--- config.mk ---
export PLATFORM = ihp-sg13g2
export DESIGN_NAME = if_fetch_queue
export DESIGN_NICKNAME = d
export VERILOG_FILES = /design/src/rtl/if_fetch_queue_pkg.sv /design/src/rtl/fetch_fifo.sv /design/src/rtl/if_fetch_queue.sv
export SDC_FILE = /design/constraint.sdc
export NUM_CORES = 1
export LEC_CHECK = 0
export BUFFER_PORTS_ARGS = -buffer_cell sg13g2_buf_1
export CORE_UTILIZATION = 45
export CTS_CLUSTER_SIZE = 5
export DETAILED_ROUTE_END_ITERATION = 8
export GPL_ROUTABILITY_DRIVEN = 0
export PLACE_DENSITY_LB_ADDON = 0.3
export SETUP_SLACK_MARGIN = 0.2
export SYNTH_ARGS = -nofsm -noshare
export SYNTH_HDL_FRONTEND = slang
export SYNTH_SLANG_ARGS = --single-unit
--- constraint.sdc ---
create_clock -name clk -period 1.5 [get_ports clk]
set_clock_uncertainty 0.05 [all_clocks]
set_input_delay 0.075 -clock clk [delete_from_list [all_inputs] [get_ports clk]]
set_output_delay 0.075 -clock clk [all_outputs]
set_load 0.02 [all_outputs]
--- src/rtl/if_fetch_queue_pkg.sv ---
// if_fetch_queue_pkg: shared widths, NOP encoding and replay FSM states for the fetch queue.
package if_fetch_queue_pkg;
  localparam int N = 31;
  localparam int XLEN = N + 1;
  localparam logic [31:0] NOP = 32'h0;
  typedef enum logic {RUN = 1'b0, DRAIN = 1'b1} state_t;
endpackage

--- src/rtl/fetch_fifo.sv ---
// fetch_fifo: generic synchronous FIFO; the count carries an extra bit so full and empty differ.
module fetch_fifo #(
  parameter int WIDTH = 64,
  parameter int DEPTH = 4
) (
  input  logic                     clk,
  input  logic                     rst,
  input  logic                     clr,
  input  logic                     push,
  input  logic                     pop,
  input  logic [WIDTH-1:0]         din,
  output logic [WIDTH-1:0]         dout,
  output logic                     full,
  output logic                     empty,
  output logic [$clog2(DEPTH):0]   count
);
  localparam int AW = $clog2(DEPTH);
  logic [WIDTH-1:0] mem [DEPTH];
  logic [AW-1:0] wr_ptr, rd_ptr;
  always_ff @(posedge clk or negedge rst) begin
    if (!rst) begin
      wr_ptr <= '0;
      rd_ptr <= '0;
      count  <= '0;
    end else if (clr) begin
      wr_ptr <= '0;
      rd_ptr <= '0;
      count  <= '0;
    end else begin
      if (push) wr_ptr <= wr_ptr + AW'(1);
      if (pop) rd_ptr <= rd_ptr + AW'(1);
      count <= count + (AW+1)'(push) - (AW+1)'(pop);
    end
  end
  always_ff @(posedge clk) begin
    if (push && !clr) mem[wr_ptr] <= din;
  end
  assign dout  = mem[rd_ptr];
  assign full  = count == (AW+1)'(DEPTH);
  assign empty = count == '0;
endmodule

--- src/rtl/if_fetch_queue.sv ---
// if_fetch_queue: buffers non-stalling fetches for decode; on overflow drops the fetch,
// requests a PC replay and discards stale fetches until the replayed address returns.
module if_fetch_queue
  import if_fetch_queue_pkg::*;
#(
  parameter int W = XLEN,
  parameter int DEPTH = 4
) (
  input  logic                     clk,
  input  logic                     rst,
  input  logic [W-1:0]             PcPlus4_F,
  input  logic [W-1:0]             Instruction_F,
  input  logic                     stall_D,
  input  logic                     flush_D,
  output logic [W-1:0]             PcPlus4_D,
  output logic [W-1:0]             Instruction_D,
  output logic                     valid_D,
  output logic                     replay_F,
  output logic [W-1:0]             replay_pc_F,
  output logic [$clog2(DEPTH):0]   occupancy
);
  state_t state, state_nx;
  logic [W-1:0] tag;
  logic [2*W-1:0] head;
  logic full, empty, match, accept, pop, space, bypass, push, overflow;
  always_comb begin
    match    = PcPlus4_F == tag;
    accept   = !flush_D && (state == RUN || match);
    pop      = !flush_D && !stall_D && !empty;
    space    = !full || pop;
    bypass   = accept && !stall_D && empty;
    push     = accept && space && !bypass;
    overflow = accept && !space;
    state_nx = flush_D ? RUN : overflow ? DRAIN : accept ? RUN : state;
  end
  always_ff @(posedge clk or negedge rst) begin
    if (!rst) begin
      state <= RUN;
      tag   <= '0;
    end else begin
      state <= state_nx;
      if (overflow) tag <= PcPlus4_F;
    end
  end
  assign replay_F    = overflow;
  assign replay_pc_F = overflow ? PcPlus4_F - W'(4) : '0;
  // IF/ID register: FIFO head has priority; bypass only when the FIFO is empty
  always_ff @(posedge clk or negedge rst) begin
    if (!rst) begin
      PcPlus4_D     <= '0;
      Instruction_D <= W'(NOP);
      valid_D       <= 1'b0;
    end else if (flush_D) begin
      PcPlus4_D     <= '0;
      Instruction_D <= W'(NOP);
      valid_D       <= 1'b0;
    end else if (!stall_D) begin
      valid_D       <= pop || bypass;
      PcPlus4_D     <= pop ? head[2*W-1:W] : bypass ? PcPlus4_F : PcPlus4_D;
      Instruction_D <= pop ? head[W-1:0] : bypass ? Instruction_F : W'(NOP);
    end
  end
  fetch_fifo #(.WIDTH(2*W), .DEPTH(DEPTH)) u_fifo (
    .clk   (clk),
    .rst   (rst),
    .clr   (flush_D),
    .push  (push),
    .pop   (pop),
    .din   ({PcPlus4_F, Instruction_F}),
    .dout  (head),
    .full  (full),
    .empty (empty),
    .count (occupancy)
  );
endmodule

--- ihp-sg13g2_excerpts/config.mk ---
# From ihp-sg13g2/config.mk (excerpt)
# A value set with ?= is a default, which the design's own settings replace.
export DONT_USE_CELLS += \
sg13g2_lgcp_1 \
sg13g2_sighold \
sg13g2_slgcp_1 \
sg13g2_dfrbp_2
export IO_PLACER_V ?= Metal2
export IO_PLACER_H ?= Metal3
export CORE_MARGIN ?= 17.5
export PLACE_DENSITY ?= 0.65
export MIN_ROUTING_LAYER    ?= Metal2
export MAX_ROUTING_LAYER    ?= Metal5
--- ihp-sg13g2_excerpts/tech.lef ---
# From ihp-sg13g2/lef/sg13g2_tech.lef (excerpt)
LAYER Metal2
  TYPE ROUTING ;
  DIRECTION VERTICAL ;
  PITCH 0.48 ;
  WIDTH 0.20 ;
END Metal2
LAYER Metal3
  TYPE ROUTING ;
  DIRECTION HORIZONTAL ;
  PITCH 0.42 ;
  WIDTH 0.20 ;
END Metal3
LAYER Metal4
  TYPE ROUTING ;
  DIRECTION VERTICAL ;
  PITCH 0.48 ;
  WIDTH 0.20 ;
END Metal4
LAYER Metal5
  TYPE ROUTING ;
  DIRECTION HORIZONTAL ;
  PITCH 0.42 ;
  WIDTH 0.20 ;
END Metal5
# From ihp-sg13g2/lef/sg13g2_stdcell.lef (excerpt)
SITE CoreSite
  CLASS CORE ;
  SIZE 0.48 BY 3.78 ;
END CoreSite
--- ihp-sg13g2_excerpts/setRC.tcl ---
# From ihp-sg13g2/setRC.tcl (excerpt)
# kohm/um and pF/um, for estimates until the routed wires are extracted.
set_layer_rc -layer Metal2 -resistance 2.53519E-03 -capacitance 1.69121E-04
set_layer_rc -layer Metal3 -resistance 1.54329E-03 -capacitance 1.82832E-04
set_layer_rc -layer Metal4 -resistance 6.31424E-04 -capacitance 1.66454E-04
set_layer_rc -layer Metal5 -resistance 6.84051E-04 -capacitance 8.57431E-05
set_wire_rc -signal -resistance 2.07259E-03 -capacitance 1.73072E-04
set_wire_rc -clock -resistance 2.48603E-03 -capacitance 1.44812E-04
--- ihp-sg13g2_excerpts/cells.lib ---
/* Excerpt of the cell library that the flow read, with its values unchanged. It holds, for a
   selection of cell families, the type with the most instances after synthesis of run 1. Some cells
   of the worst setup path after layout of run 1 are included. Delay tables are given for some arcs
   of that path. Where several tables fit an arc's edges, the slowest sets its delay; tables that
   set no delay on this path are left out. Other cells, attributes and tables are omitted. */
/* ihp-sg13g2/lib/sg13g2_stdcell_typ_1p20V_25C.lib */
library (sg13g2_stdcell_typ_1p20V_25C) {
  delay_model : table_lookup;
  capacitive_load_unit (1,pf);
  leakage_power_unit : "1pW";
  time_unit : "1ns";
  voltage_unit : "1V";
  input_threshold_pct_fall : 50;
  input_threshold_pct_rise : 50;
  nom_temperature : 25;
  nom_voltage : 1.2;
  output_threshold_pct_fall : 50;
  output_threshold_pct_rise : 50;
  slew_lower_threshold_pct_fall : 20;
  slew_lower_threshold_pct_rise : 20;
  slew_upper_threshold_pct_fall : 80;
  slew_upper_threshold_pct_rise : 80;
  operating_conditions (sg13g2_stdcell_typ_1p20V_25C) {
    process : 1;
    temperature : 25;
    voltage : 1.2;
  }
  lu_table_template (TIMING_DELAY_7x7ds1) {
    variable_1 : input_net_transition;
    variable_2 : total_output_net_capacitance;
  }
  cell (sg13g2_buf_1) {
    area : 7.2576;
    cell_leakage_power : 110.317;
    pin (X) {
      direction : "output";
      function : "A";
    }
    pin (A) {
      direction : "input";
      capacitance : 0.00226339;
    }
  }
  cell (sg13g2_buf_8) {
    area : 23.5872;
    pin (X) {
      direction : "output";
      function : "A";
      timing () {
        related_pin : "A";
        timing_sense : positive_unate;
        timing_type : combinational;
        cell_fall (TIMING_DELAY_7x7ds1) {
          index_1 ("0.0186, 0.0966, 0.174, 0.3294, 0.6408, 1.263, 2.5074");
          index_2 ("0.001, 0.1872, 0.312, 0.5184, 0.864, 1.44, 2.4");
          values ( \
            "0.0630408, 0.128584, 0.164302, 0.222447, 0.319423, 0.480942, 0.749679", \
            "0.100198, 0.166951, 0.202729, 0.260967, 0.357986, 0.519298, 0.787991", \
            "0.124937, 0.193854, 0.229647, 0.287936, 0.384826, 0.546217, 0.814808", \
            "0.160674, 0.234479, 0.270332, 0.328381, 0.425315, 0.58644, 0.855168", \
            "0.209615, 0.292884, 0.329405, 0.386781, 0.483137, 0.643491, 0.912004", \
            "0.270826, 0.368124, 0.405768, 0.465241, 0.5607, 0.720198, 0.98756", \
            "0.347584, 0.465706, 0.509064, 0.569767, 0.666411, 0.82741, 1.09411" \
          );
        }
      }
    }
    pin (A) {
      direction : "input";
      capacitance : 0.00856578;
    }
  }
  cell (sg13g2_dfrbpq_1) {
    area : 48.9888;
    cell_leakage_power : 510.516;
    pin (Q) {
      direction : "output";
      function : "IQ";
    }
    pin (CLK) {
      direction : "input";
      capacitance : 0.00276968;
    }
    pin (D) {
      direction : "input";
      capacitance : 0.00141962;
    }
    pin (RESET_B) {
      direction : "input";
      capacitance : 0.00508666;
    }
    ff (IQ,IQN) {
      clear : "RESET_B'";
      clocked_on : "CLK";
      next_state : "D";
    }
  }
  cell (sg13g2_mux2_1) {
    area : 18.144;
    cell_leakage_power : 246.339;
    pin (X) {
      direction : "output";
      function : "(!S*A0)+(S*A1)";
      timing () {
        related_pin : "S";
        timing_sense : negative_unate;
        timing_type : combinational;
        when : "(A0 * !A1)";
        cell_rise (TIMING_DELAY_7x7ds1) {
          index_1 ("0.0186, 0.0966, 0.174, 0.3294, 0.6408, 1.263, 2.5074");
          index_2 ("0.001, 0.0234, 0.039, 0.0648, 0.108, 0.18, 0.3");
          values ( \
            "0.115562, 0.184804, 0.228487, 0.300162, 0.420002, 0.619189, 0.950864", \
            "0.148863, 0.218209, 0.261906, 0.333675, 0.453421, 0.652689, 0.984593", \
            "0.169573, 0.238893, 0.282511, 0.354227, 0.473924, 0.673092, 1.00505", \
            "0.198968, 0.268352, 0.312032, 0.383808, 0.503451, 0.702602, 1.03451", \
            "0.239616, 0.309238, 0.352924, 0.424786, 0.544443, 0.743686, 1.07545", \
            "0.291374, 0.361519, 0.405289, 0.477068, 0.596893, 0.796155, 1.12786", \
            "0.354329, 0.426147, 0.46997, 0.541779, 0.661602, 0.861093, 1.19323" \
          );
        }
      }
    }
    pin (A0) {
      direction : "input";
      capacitance : 0.00278055;
    }
    pin (A1) {
      direction : "input";
      capacitance : 0.00288461;
    }
    pin (S) {
      direction : "input";
      capacitance : 0.00505031;
    }
  }
  cell (sg13g2_nand2_1) {
    area : 7.2576;
    cell_leakage_power : 81.2456;
    pin (Y) {
      direction : "output";
      function : "!(A*B)";
    }
    pin (A) {
      direction : "input";
      capacitance : 0.00288593;
    }
    pin (B) {
      direction : "input";
      capacitance : 0.00297812;
    }
  }
  cell (sg13g2_or4_1) {
    area : 14.5152;
    pin (X) {
      direction : "output";
      function : "(A+B+C+D)";
      timing () {
        related_pin : "D";
        timing_sense : positive_unate;
        timing_type : combinational;
        cell_fall (TIMING_DELAY_7x7ds1) {
          index_1 ("0.0186, 0.0966, 0.174, 0.3294, 0.6408, 1.263, 2.5074");
          index_2 ("0.001, 0.0234, 0.039, 0.0648, 0.108, 0.18, 0.3");
          values ( \
            "0.140717, 0.227439, 0.269335, 0.331066, 0.429531, 0.590212, 0.856676", \
            "0.166576, 0.253652, 0.295168, 0.357419, 0.455544, 0.61642, 0.883114", \
            "0.190548, 0.278023, 0.319844, 0.382225, 0.48088, 0.641735, 0.908405", \
            "0.228767, 0.317814, 0.359922, 0.422907, 0.522306, 0.683671, 0.950641", \
            "0.28448, 0.377771, 0.420189, 0.482628, 0.582711, 0.744735, 1.0125", \
            "0.356484, 0.462667, 0.506908, 0.571073, 0.669032, 0.830473, 1.09893", \
            "0.458188, 0.582065, 0.629707, 0.696459, 0.79715, 0.960207, 1.22607" \
          );
        }
      }
    }
    pin (A) {
      direction : "input";
      capacitance : 0.00258785;
    }
    pin (B) {
      direction : "input";
      capacitance : 0.00249715;
    }
    pin (C) {
      direction : "input";
      capacitance : 0.00246439;
    }
    pin (D) {
      direction : "input";
      capacitance : 0.00238229;
    }
  }
}
The excerpt's cells in the synthesized netlist of run 1
- cells by type (cell ; number ; area (um2)):
    dfrbpq_1 ; 361 ; 17685.0
    mux2_1 ; 290 ; 5261.8
    nand2_1 ; 141 ; 1023.3
    buf_1 ; 119 ; 863.7
    buf_8 ; 26 ; 613.3
    or4_1 ; 3 ; 43.5
    types not in the excerpt (28) ; 552 ; 7459.6
    all cells ; 1492 ; 32950.1

Cell delays on the worst setup path of the routed design of run 1
Loads are pin plus wire capacitance. Wire resistance can move a delay away from a plain table lookup.
- path type: reg-to-reg
- clock arrival at the launching flip-flop: 0.4028 ns
- arcs (cell ; arc ; edges ; wire delay to the input (ns) ; input transition (ns) ; fanout ; load (pF) ; arc delay (ns)):
    dfrbpq_1 ; CLK->Q ; rise->rise ; 0.0000 ; 0.0210 ; 2 ; 0.0172 ; 0.2046
    xnor2_1 ; B->Y ; rise->rise ; 0.0004 ; 0.0779 ; 1 ; 0.0047 ; 0.1037
    nand4_1 ; B->Y ; rise->fall ; 0.0000 ; 0.0757 ; 1 ; 0.0085 ; 0.1512
    buf_4 ; A->X ; fall->fall ; 0.0001 ; 0.1316 ; 1 ; 0.0142 ; 0.1203
    nor4_2 ; B->Y ; fall->rise ; 0.0003 ; 0.0296 ; 2 ; 0.0176 ; 0.2093
    buf_2 ; A->X ; rise->rise ; 0.0004 ; 0.2086 ; 1 ; 0.0092 ; 0.1386
    buf_2 ; A->X ; rise->rise ; 0.0001 ; 0.0379 ; 1 ; 0.0048 ; 0.0711
    buf_2 ; A->X ; rise->rise ; 0.0000 ; 0.0227 ; 1 ; 0.0050 ; 0.0642
    buf_2 ; A->X ; rise->rise ; 0.0001 ; 0.0225 ; 1 ; 0.0041 ; 0.0626
    buf_1 ; A->X ; rise->rise ; 0.0000 ; 0.0207 ; 1 ; 0.0035 ; 0.0580
    buf_2 ; A->X ; rise->rise ; 0.0000 ; 0.0242 ; 1 ; 0.0076 ; 0.0688
    a21oi_2 ; A2->Y ; rise->fall ; 0.0001 ; 0.0271 ; 1 ; 0.0146 ; 0.0729
    buf_8 ; A->X ; fall->fall ; 0.0003 ; 0.0686 ; 5 ; 0.0319 ; 0.0976
    or4_1 ; D->X ; fall->fall ; 0.0010 ; 0.0283 ; 3 ; 0.0129 ; 0.1900
    buf_2 ; A->X ; fall->fall ; 0.0001 ; 0.0732 ; 1 ; 0.0119 ; 0.1012
    buf_8 ; A->X ; fall->fall ; 0.0002 ; 0.0319 ; 1 ; 0.0240 ; 0.0774
    buf_16 ; A->X ; fall->fall ; 0.0007 ; 0.0246 ; 4 ; 0.0825 ; 0.0798
    buf_16 ; A->X ; fall->fall ; 0.0008 ; 0.0305 ; 7 ; 0.0560 ; 0.0782
    mux2_1 ; S->X ; fall->rise ; 0.0018 ; 0.0262 ; 1 ; 0.0061 ; 0.1345
- arrival: 2.4933 ns
- required time: 1.7342 ns
- slack: -0.7591 ns

==> summary.txt, run 1 <==
Drt
  – DRT Wirelength: 71900 um
  – Routed vias: 13500
  – DR pass1 iterations: 4
  – DRT antenna net count: 0
  – Drt via density: 6.01
  – Drt drc: 0
  – Routed WL per cell: 32.1 um
  – 1st-iter DRT viols: 712

Logic synthesis
  – Synth cell types: 34
  – Post-Syn Area: 0.0330 sq mm
  – Yosys reg bits: 361
  – Cells after synthesis: 1492
  – Yosys top cell area share: 53.7%
  – Post-synthesis sequential area ratio: 53.7%
  – Post-synthesis average cell area: 22.1 sq um
  – Cell accounting for the most synthesized area: dfrbpq_1
  – YS warnings: 1
  – Synth top area cells: dfrbpq_1, mux2_1, mux4_1, nand2_1, o21ai_1

CTS
  – CTS tree: done
  – Max clock buf depth: 3
  – Clock latency on the worst-skew pair: 410 ps
  – Reg clk slew, reported paths: 20 ps
  – CTS root buf: buf_8
  – H-tree depth: 4
  – CTS sink count: 361
  – CTS Buf Count: 90

Finish
  – Finished Core Util: 62.8%
  – Layout Cells excl Fill: 2240
  – Share of layout cells above drive strength 1: 16.2%
  – Final instance area: 0.0455 sq mm
  – Area Growth Syn to Fin: 38.2%
  – Post-layout net count: 2301
  – Commonest non-fill, non-tap cell in the layout: dfrbpq_1
  – # diodes: 0
  – Commonest non-fill, non-tap cells in the layout: dfrbpq_1, buf_1, mux2_1

Global route
  – Global-route wire length before repair: 109000 um
  – Gr usage total: 10.0%
  – Largest net degree at the start of global routing: 17
  – Total congestion overflow: 0
  – Number of global-route vias before repair: 14500
  – Antenna violations before repair: 0

Timing
  – Fmax: 443 MHz
  – WHS: 52.3 ps
  – Slew Viols, Final: 0
  – Unrepaired setup endpoints after global routing: yes
  – Max-fanout violation count: 1
  – Worst Max-Slew Pin Slew: 345 ps
  – Crit share post-route: 151%
  – Min Tclk post-route: 2260 ps
  – Setup TNS: -239460 ps
  – Worst setup margin: -759 ps
  – Slew margin rel.: 86.2%
  – Final setup violation count: 391
  – Final Hold Vio Count: 0

Floorplanning
  – Die Y: 306 um
  – Die width: 306 um
  – Initial core utilization: 45.4%
  – Rows: 71
  – Core box area: 0.0725 sq mm
  – # Taps: 0
  – I/O pins: 169
  – Full die area: 0.0934 sq mm

Outcome
  – Outcome: finished, violations left
  – Failing checks: max-fanout violations, negative setup slack

Setup path
  – CP Capture Type: flip-flop
  – Critical path class: reg -> reg
  – Worst Path Required: 1730 ps
  – End of the critical path: u_fifo.mem[1][22]
  – Critical Path Start: tag[25]
  – Worst R2R End: u_fifo.mem[1][22]
  – Reg-to-Reg Start: tag[25]
  – WP data arrival: 2490 ps
  – FF-to-FF path depth: 18
  – Critical Path Fanout Max: 7
  – Setup crit start kind: flip-flop
  – Register-to-register setup slack: -760 ps

Power
  – VDD IR-drop max: 0.0124 V
  – Pwr Total: 37.2 mW
  – Power density over cell area: 817 mW/mm^2
  – P_leak: 2140 nW

Place
  – Placed cells: 2056
  – DP Worst Slack: -403 ps
  – DP Area: 0.0376 sq mm
  – Post-DP HPWL: 52500 um
  – IO buf count: 168

Job
  – Max_cap viols: 0

Min path
  – HP Class: in -> reg
[how the worst min path moves through the flow]
stage | startpoint | endpoint | slack, ps | cells past startpoint
after floorplan | rst | Instruction_D[0] | 120 | 0
after global placement | Instruction_F[10] | Instruction_D[10] | 250 | 3
after detailed placement | Instruction_F[30] | Instruction_D[30] | 250 | 3
after CTS | PcPlus4_F[1] | u_fifo.mem[2][33] | 10 | 3
after global routing | PcPlus4_F[1] | u_fifo.mem[1][33] | 10 | 3
final | PcPlus4_F[1] | tag[1] | 50 | 3
[cell families (layout without fill, tap and decap cells)]
| family | Yosys count | count (layout) | synth area share (%) |
|---|---|---|---|
| flops | 361 | 361 | 53.7 |
| mux | 354 | 354 | 23.4 |
| other cells | 1 | 256 | 0.0220 |
| compound gates | 195 | 195 | 5.55 |
| simple gates | 301 | 301 | 8.33 |
| buf+inv | 230 | 723 | 6.85 |
| xor+xnor | 50 | 50 | 2.20 |
[final cells by class]
class / instances / area, sq um
flip-flops and latches: 361 / 17700
fillers: 3354 / 27000
clock inverters: 1 / 5.44
clock buffers: 98 / 4400
tie cells: 256 / 1860
inverters: 39 / 225
repair buffers: 585 / 8140
multi-input cells: 900 / 13200
[worst max-delay path, cell delays in order (launching register included)]
cell and delay (ps):
dfrbpq_1 200, xnor2_1 100, nand4_1 150, buf_4 120, nor4_2 210, buf_2 140
buf_2 70, buf_2 60, buf_2 60, buf_1 60, buf_2 70, a21oi_2 70
buf_8 100, or4_1 190, buf_2 100, buf_8 80, buf_16 80, buf_16 80
mux2_1 130
[synth_stat cells, drive strengths merged]
master / n
a21oi: 52
or3: 2
xnor2: 41
a22oi: 32
nor3: 43
nor4: 9
o21ai: 110
or2: 4
and4: 33
tiehi: 1
nand2b: 6
nand3b: 3
and3: 2
nand3: 7
or4: 3
inv: 39
buf: 191
nor2: 27
mux4: 64
nand2: 141
xor2: 9
dfrbpq: 361
nand4: 11
and2: 6
a21o: 1
mux2: 290
nor2b: 4
[power breakdown]
group | internal, mW | switching (mW) | total (mW)
Sequential | 17.7 | 1.21 | 18.9
Combinational | 3.32 | 1.96 | 5.28
Clock | 9.36 | 3.65 | 13.0
Total | 30.4 | 6.82 | 37.2
[registers in the layout, indices dropped and copies added, names as in the netlist]
| signal | count |
|---|---|
| u_fifo.mem | 256 |
| state | 1 |
| Instruction_D | 32 |
| u_fifo.wr_ptr | 2 |
| valid_D | 1 |
| tag | 32 |
| u_fifo.count | 3 |
| PcPlus4_D | 32 |
| u_fifo.rd_ptr | 2 |
[timing repair]
item,in CTS,in global routing
hold buffers,38,0
pin swaps,26,1
resized for setup,229,31
setup buffers,40,7
endpoints found under the setup margin,392,392
hold endpoints to repair,172,0
[routing by layer]
layer,global-route usage (%),vias to the layer above,wire [um]
Metal3,16.5,253,32900
Metal4,0.0182,2,1430
Metal5,0,-,9
Metal1,-,6881,-
Metal2,24.2,6334,37500
Power figures use the tool's default switching activity.
==> run 2, diff against run 1 <==
SYNTH_HIERARCHICAL = 1   (was default)
==> summary.txt, run 2 <==
Outcome
  – Outcome: finished, violations left (unchanged)
  – Failing checks: max-fanout violations, negative setup slack (unchanged)

Finish
  – Post-layout net count: 2114 (was 2301)
  – Storage element area: 0.0177 sq mm (unchanged)
  – Fill cell count: 3197 (was 3354)
  – Finished Core Util: 62.0% (was 62.8%)
  – Share of layout cells above drive strength 1: 16.1% (was 16.2%)
  – Layout Cells excl Fill: 2053 (was 2240)
  – Commonest non-fill, non-tap cell in the layout: dfrbpq_1 (unchanged)
  – Footprint of the multi-input gates: 0.0119 sq mm (was 0.0132 sq mm)
  – # diodes: 0 (unchanged)
  – Max reg flops: 256 (unchanged)
  – Commonest non-fill, non-tap cells in the layout: dfrbpq_1, mux2_1, buf_1 (was dfrbpq_1, buf_1, mux2_1)
  – Area Growth Syn to Fin: 36.0% (was 38.2%)
  – Most flop-heavy register: u_fifo/mem (was u_fifo.mem)

Logic synthesis
  – Yosys reg bits: 361 (unchanged)
  – Post-synthesis average cell area: 24.9 sq um (was 22.1 sq um)
  – Synth cell count leaders: dfrbpq_1, mux2_1, a21oi_1, inv_1, mux4_1 (was dfrbpq_1, mux2_1, nand2_1, buf_1, o21ai_1)
  – Post-Syn Area: 0.0322 sq mm (was 0.0330 sq mm)
  – Synth top area cells: dfrbpq_1, mux2_1, mux4_1, buf_16, a21oi_1 (was dfrbpq_1, mux2_1, mux4_1, nand2_1, o21ai_1)
  – YS warnings: 4 (was 1)
  – Yosys top cell area share: 55.0% (was 53.7%)
  – Synth cell types: 34 (unchanged)
  – Most instantiated library cell after synthesis: dfrbpq_1 (unchanged)
  – Cells after synthesis: 1292 (was 1492)
  – Post-synthesis sequential area ratio: 55.0% (was 53.7%)
  – Cell accounting for the most synthesized area: dfrbpq_1 (unchanged)
  – Top FF cell, synth: dfrbpq_1 (unchanged)

Timing
  – Slew margin rel.: 88.6% (was 86.2%)
  – WHS: 26.3 ps (was 52.3 ps)
  – Final setup violation count: 392 (was 391)
  – Worst setup margin: -726 ps (was -759 ps)
  – Slew Viols, Final: 0 (unchanged)
  – Final Hold Vio Count: 0 (unchanged)
  – Min Tclk post-route: 2230 ps (was 2260 ps)
  – Crit share post-route: 148% (was 151%)
  – Unrepaired setup endpoints after global routing: yes (unchanged)
  – Setup TNS: -237020 ps (was -239460 ps)
  – Fmax: 449 MHz (was 443 MHz)
  – Worst Max-Slew Pin Slew: 287 ps (was 345 ps)
  – Max-fanout violation count: 1 (unchanged)

Global route
  – Antenna violations before repair: 0 (unchanged)
  – Number of global-route vias before repair: 13100 (was 14500)
  – Global-route wire length before repair: 99100 um (was 109000 um)
  – Gr usage total: 9.40% (was 10.0%)
  – Largest net degree at the start of global routing: 17 (unchanged)
  – Total congestion overflow: 0 (unchanged)

Setup path
  – Worst Path Required: 1370 ps (was 1730 ps)
  – Register-to-register setup slack: -720 ps (was -760 ps)
  – Critical path class: reg -> out (was reg -> reg)
  – CP max stage cell: nor4_2 (unchanged)
  – CP Capture Type: output pin (was flip-flop)
  – Most used cell, CP: buf_8 (was buf_2)
  – Critical Path Fanout Max: 5 (was 7)
  – FF-to-FF path depth: 12 (was 18)
  – WP data arrival: 2100 ps (was 2490 ps)
  – Worst R2R End: u_fifo/mem[2][10] (was u_fifo.mem[1][22])
  – Cell Chain, Critical Path: xor2_1 -> nor4_2 -> nand4_1 -> o21ai_1 -> buf_2 -> buf_8 -> nand3b_1 -> buf_8 -> buf_8 -> buf_8 -> nor2_2 -> buf_8 (was xnor2_1 -> nand4_1 -> buf_4 -> nor4_2 -> buf_2 -> buf_2 -> buf_2 -> buf_2 -> buf_1 -> buf_2 -> a21oi_2 -> buf_8 -> or4_1 -> buf_2 -> buf_8 -> buf_16 -> buf_16 -> mux2_1)
  – Reg-to-Reg Start: tag[5] (was tag[25])
  – Slowest stage delay, CP: 220 ps (was 210 ps)
  – Setup crit start kind: flip-flop (unchanged)

CTS
  – CTS sink count: 361 (unchanged)
  – CTS root buf: buf_8 (unchanged)
  – CTS tree: done (unchanged)
  – CTS Buf Count: 90 (unchanged)
  – H-tree depth: 4 (unchanged)
  – Max clock buf depth: 3 (unchanged)
  – Clock latency on the worst-skew pair: 410 ps (about the same)
  – Reg clk slew, reported paths: 20 ps (about the same)

Power
  – P_leak: 2130 nW (was 2140 nW)
  – Power density over cell area: 908 mW/mm^2 (was 817 mW/mm^2)
  – NetSw: 7.88 mW (was 6.82 mW)
  – Comb pwr share: 18.6% (was 14.2%)
  – Pint: 31.9 mW (was 30.4 mW)
  – Sw Share: 19.8% (was 18.3%)
  – Flop pwr share: 48.7% (was 50.8%)
  – VDD IR-drop max: 0.00923 V (was 0.0124 V)
  – Clk pwr share: 32.7% (was 35.0%)

Min path
  – Min-delay src: PcPlus4_F[3] (was PcPlus4_F[1])
  – HP Class: in -> reg (unchanged)
  – Worst hold stages: 3 (unchanged)
  – Hold Path Sink: u_fifo/mem[0][35] (was tag[1])

Drt
  – DRT Wirelength: 66100 um (was 71900 um)
  – DRT antenna net count: 0 (unchanged)
  – Drt drc: 0 (unchanged)
  – Routed WL per cell: 32.2 um (was 32.1 um)
  – DR pass1 iterations: 4 (unchanged)
  – Drt via density: 5.87 (was 6.01)
  – Routed vias: 12100 (was 13500)
  – 1st-iter DRT viols: 578 (was 712)

Place
  – IO buf count: 168 (unchanged)
  – Placed cells: 1884 (was 2056)
  – Post-DP HPWL: 48800 um (was 52500 um)

Floorplanning
  – # Taps: 0 (unchanged)
  – Die Y: 302 um (was 306 um)
  – Core box area: 0.0706 sq mm (was 0.0725 sq mm)
  – Rows: 70 (was 71)
  – Full die area: 0.0914 sq mm (was 0.0934 sq mm)
  – Die width: 302 um (was 306 um)
  – I/O pins: 169 (unchanged)
  – Initial core utilization: 45.5% (was 45.4%)

Job
  – Max_cap viols: 0 (unchanged)
run 2: cell types whose count changed after synthesis, sizes merged, moves of 32 or more:
cell	before	now
nand2	141	7
buf	191	102
o21ai	110	41
inv	39	102
a21oi	52	102
a21o	1	35
a221oi	0	32
run 2: worst max-delay path by stage:
stage	cells after the start	start	endpoint	slack [ps]
final	12	tag[5]	replay_pc_F[23]	-730
after CTS	13	tag[13]	replay_pc_F[3]	-730
after global placement	12	PcPlus4_F[10]	u_fifo/mem[0][6]	-640
after global routing	12	tag[5]	replay_pc_F[12]	-850
after floorplan	12	tag[14]	u_fifo/mem[3][10]	-240
after detailed placement	12	PcPlus4_F[5]	u_fifo/mem[0][1]	-710
run 2: power by group through the flow:
stage	sequential (mW)	combinational [mW]	clock [mW]
2_1_floorplan	19.2	4.73	0
3_3_place_gp	19.3	6.59	0
3_5_place_dp	19.4	6.70	0
4_1_cts	19.3	7.18	13.1
5_1_grt	19.6	7.93	13.5
6_report	19.4	7.38	13.0
run 2: per-stage QoR:
step | worst slack [ps] | cell area, sq um | total power, mW
floorplan | -237 | 34400 | 23.9
global placement | -637 | 36600 | 25.9
detailed placement | -714 | 36600 | 26.1
CTS | -732 | 43200 | 39.6
global route | -849 | 43800 | 41.1
finish | -726 | 43800 | 39.7
run 2: critical path: cells and delay by family (launching register included):
family / cells / cell delay (ps)
buf+inv: 6 / 570
flops: 1 / 190
xor+xnor: 1 / 180
simple gates: 4 / 600
compound gates: 1 / 160
run 2: kinds of logic (layout without fill, tap and decap cells):
| logic type | count (synthesis) | after routing | share of synthesized area, % |
|---|---|---|---|
| compound gates | 211 | 211 | 6.89 |
| xor+xnor | 56 | 56 | 2.53 |
| buf+inv | 204 | 710 | 8.44 |
| flops | 361 | 361 | 55.0 |
| mux | 355 | 355 | 24.0 |
| other cells | 1 | 256 | 0.0226 |
| simple gates | 104 | 104 | 3.13 |
run 2: per-layer routing:
metal | wire length [um] | up-vias | share of wire, % | track usage [%]
Metal1 | - | 6264 | - | -
Metal2 | 35200 | 5594 | 53 | 22.6
Metal3 | 29700 | 193 | 45 | 15.5
Metal4 | 1260 | 0 | 1.9 | 0.173
Metal5 | 0 | - | 0 | 0
run 2: cell type report:
class,instances,area share (%)
tie,256,4.25
multi-input combinational,726,27.3
clock buffer,98,10.1
timing repair buffer,509,16.7
inverter,102,1.30
sequential,361,40.4
clock inverter,1,0.0124
run 2: repair_timing:
| item | 4_1_cts | 5_1_grt |
|---|---|---|
| endpoints found under the setup margin | 392 | 393 |
| setup buffers | 16 | 10 |
| hold buffers | 44 | 0 |
| resized for setup | 119 | 44 |
| endpoints found under the hold margin | 178 | 0 |
| pin swaps | 12 | 9 |
==> run 3, diff against run 2 <==
--- a/constraint.sdc
+++ b/constraint.sdc
@@ -3,3 +3,3 @@
 set_input_delay 0.075 -clock clk [delete_from_list [all_inputs] [get_ports clk]]
 set_output_delay 0.075 -clock clk [all_outputs]
-set_load 0.02 [all_outputs]
+set_load 0.005 [all_outputs]
==> summary.txt, run 3 (synthesis gave the netlist of run 2 again) <==
Outcome
  – Outcome: finished, violations left (unchanged)
  – Failing checks: max-fanout violations, negative setup slack (unchanged)

Setup path
  – Worst Path Required: 1730 ps (was 1370 ps)
  – Slowest stage delay, CP: 200 ps (was 220 ps)
  – Critical path class: reg -> reg (was reg -> out)
  – CP max stage cell: nand4_1 (was nor4_2)
  – Most used cell, CP: buf_1 (was buf_8)
  – Family with the most delay on the worst path: simple AND/OR/NAND/NOR gates (unchanged)
  – Cell Chain, Critical Path: xor2_1 -> nor4_1 -> buf_2 -> nand4_1 -> o21ai_1 -> buf_1 -> buf_1 -> and4_1 -> nand2b_2 -> nor3_2 -> buf_8 -> buf_16 -> mux2_1 (was xor2_1 -> nor4_2 -> nand4_1 -> o21ai_1 -> buf_2 -> buf_8 -> nand3b_1 -> buf_8 -> buf_8 -> buf_8 -> nor2_2 -> buf_8)
  – Buf+Inv Stages, Crit Path: 5 (was 6)
  – Setup crit start kind: flip-flop (unchanged)
  – WP data arrival: 2390 ps (was 2100 ps)
  – CP Capture Type: flip-flop (was output pin)
  – Critical Path Fanout Max: 8 (was 5)

CTS
  – CTS Buf Count: 90 (unchanged)
  – CTS root buf: buf_8 (unchanged)
  – CTS tree: done (unchanged)
  – CTS sink count: 361 (unchanged)
  – Clock latency on the worst-skew pair: 400 ps (was 410 ps)
  – Reg clk slew, reported paths: 20 ps (about the same)
  – H-tree depth: 4 (unchanged)
  – Max clock buf depth: 3 (unchanged)

Power
  – Power density over cell area: 912 mW/mm^2 (was 908 mW/mm^2)
  – VDD IR-drop max: 0.00969 V (was 0.00923 V)
  – P_leak: 2140 nW (was 2130 nW)

Finish
  – Max reg flops: 256 (unchanged)
  – Fill cell count: 3276 (was 3197)
  – Area Growth Syn to Fin: 33.7% (was 36.0%)
  – Layout Cells excl Fill: 2050 (was 2053)
  – Most flop-heavy register: u_fifo/mem (unchanged)
  – Share of layout cells above drive strength 1: 14.9% (was 16.1%)
  – Commonest non-fill, non-tap cells in the layout: dfrbpq_1, buf_1, mux2_1 (was dfrbpq_1, mux2_1, buf_1)
  – Commonest non-fill, non-tap cell in the layout: dfrbpq_1 (unchanged)
  – Post-layout net count: 2111 (was 2114)
  – # diodes: 0 (unchanged)

Global route
  – Number of global-route vias before repair: 13100 (about the same)
  – Largest net degree at the start of global routing: 17 (unchanged)
  – Total congestion overflow: 0 (unchanged)
  – Gr usage total: 9.21% (was 9.40%)
  – Global-route wire length before repair: 97300 um (was 99100 um)
  – Antenna violations before repair: 0 (unchanged)

Floorplanning
  – Rows: 70 (unchanged)
  – # Taps: 0 (unchanged)
  – Die width: 302 um (unchanged)
  – Initial core utilization: 45.5% (unchanged)
  – Core box area: 0.0706 sq mm (unchanged)
  – Die Y: 302 um (unchanged)
  – I/O pins: 169 (unchanged)
  – Full die area: 0.0914 sq mm (unchanged)

Timing
  – Max-fanout violation count: 1 (unchanged)
  – Slew margin rel.: 85.5% (was 88.6%)
  – Final setup violation count: 391 (was 392)
  – Worst Max-Slew Pin Slew: 363 ps (was 287 ps)
  – Slew Viols, Final: 0 (unchanged)
  – Unrepaired setup endpoints after global routing: yes (unchanged)
  – Final Hold Vio Count: 0 (unchanged)
  – Min Tclk post-route: 2160 ps (was 2230 ps)
  – WHS: 23.8 ps (was 26.3 ps)
  – Fmax: 462 MHz (was 449 MHz)
  – Worst setup margin: -663 ps (was -726 ps)
  – Crit share post-route: 144% (was 148%)

Place
  – IO buf count: 168 (unchanged)
  – Post-DP HPWL: 47500 um (was 48800 um)
  – Placed cells: 1883 (was 1884)

Drt
  – DRT Wirelength: 64600 um (was 66100 um)
  – Metal2 wire length: 35200 um (about the same)
  – Metal3 Routed Length: 28100 um (was 29700 um)
  – 1st-iter DRT viols: 514 (was 578)
  – Drt via density: 5.86 (was 5.87)
  – Routed vias: 12000 (was 12100)
  – Routed wl Metal4: 1340 um (was 1260 um)
  – DR pass1 iterations: 5 (was 4)
  – Routed WL per cell: 31.5 um (was 32.2 um)
  – DRT antenna net count: 0 (unchanged)
  – Drt drc: 0 (unchanged)

Job
  – Max_cap viols: 0 (unchanged)

Min path
  – HP Class: in -> reg (unchanged)
## run 3: cell count changes in the layout (fill, tap and decap cells not counted), sizes merged
cell / change
dlygate4sd3: +5
buf: -8
## run 3: per-stage QoR
| step | area (sq um) | utilization (%) | worst slack [ps] | setup TNS [ps] | power [mW] |
|---|---|---|---|---|---|
| global placement | 36400 | 51.5 | -751 | -256620 | 25.6 |
| finish | 43000 | 60.9 | -663 | -215000 | 39.2 |
| floorplan | 34300 | - | -237 | -59580 | 23.7 |
| CTS | 42800 | 60.6 | -722 | -234710 | 39.3 |
| global route | 43000 | 60.9 | -878 | -287610 | 40.5 |
| detailed placement | 36400 | 51.5 | -755 | -258630 | 25.8 |
## run 3: what timing repair did
action | 4_1_cts | 5_1_grt
hold buffers | 49 | 0
setup buffers | 14 | 5
hold endpoints to repair | 196 | 0
gates resized for setup | 104 | 17
pin swaps | 15 | 6
endpoints found under the setup margin | 394 | 394
## run 3: metal layers
layer | share of wire [%] | vias up | track usage [%]
Metal3 | 44 | 206 | 14.7
Metal4 | 2.1 | 0 | 0.191
Metal5 | 0 | - | 0
Metal1 | - | 6247 | -
Metal2 | 54 | 5557 | 22.8
## run 3: area by class of cell
| cell class | instances | area, sq um | area share (%) |
|---|---|---|---|
| Timing Repair Buffer | 506 | 6560 | 15.3 |
| Sequential cell | 361 | 17700 | 41.1 |
| Clock inverter | 1 | 5.44 | 0.0127 |
| Inverter | 102 | 555 | 1.29 |
| Clock buffer | 98 | 4400 | 10.2 |
| Tie cell | 256 | 1860 | 4.32 |
| Multi-Input combinational cell | 726 | 11900 | 27.7 |
## run 3: worst reg2reg max path: cells and delay by family (launching register included)
family                 cells  stage delay, ps
AND/OR/NAND/NOR            5             790
flip-flops                 1             180
multiplexers               1             170
buffers and inverters      5             570
AO/OA/AOI/OAI              1             180
XOR/XNOR                   1             100
## run 3: worst paths after layout
| kind | start | end | slack [ps] | cells after the start |
|---|---|---|---|---|
| worst max-delay path | tag[14] | u_fifo/mem[2][50] | -660 | 13 |
| worst min-delay path | PcPlus4_F[11] | u_fifo/mem[3][43] | 20 | 3 |
| worst max register to register | tag[14] | u_fifo/mem[2][50] | -660 | 13 |
| worst min register to register | PcPlus4_D[19] | PcPlus4_D[19] | 260 | 2 |
| max in group asynchronous | rst | Instruction_D[1] | 930 | 3 |
| min in group asynchronous | rst | Instruction_D[20] | 180 | 2 |
## run 3: power by group
group | internal, mW | switching, mW
clock network | 9.36 | 3.64
logic | 4.25 | 2.62
registers | 18.1 | 1.30
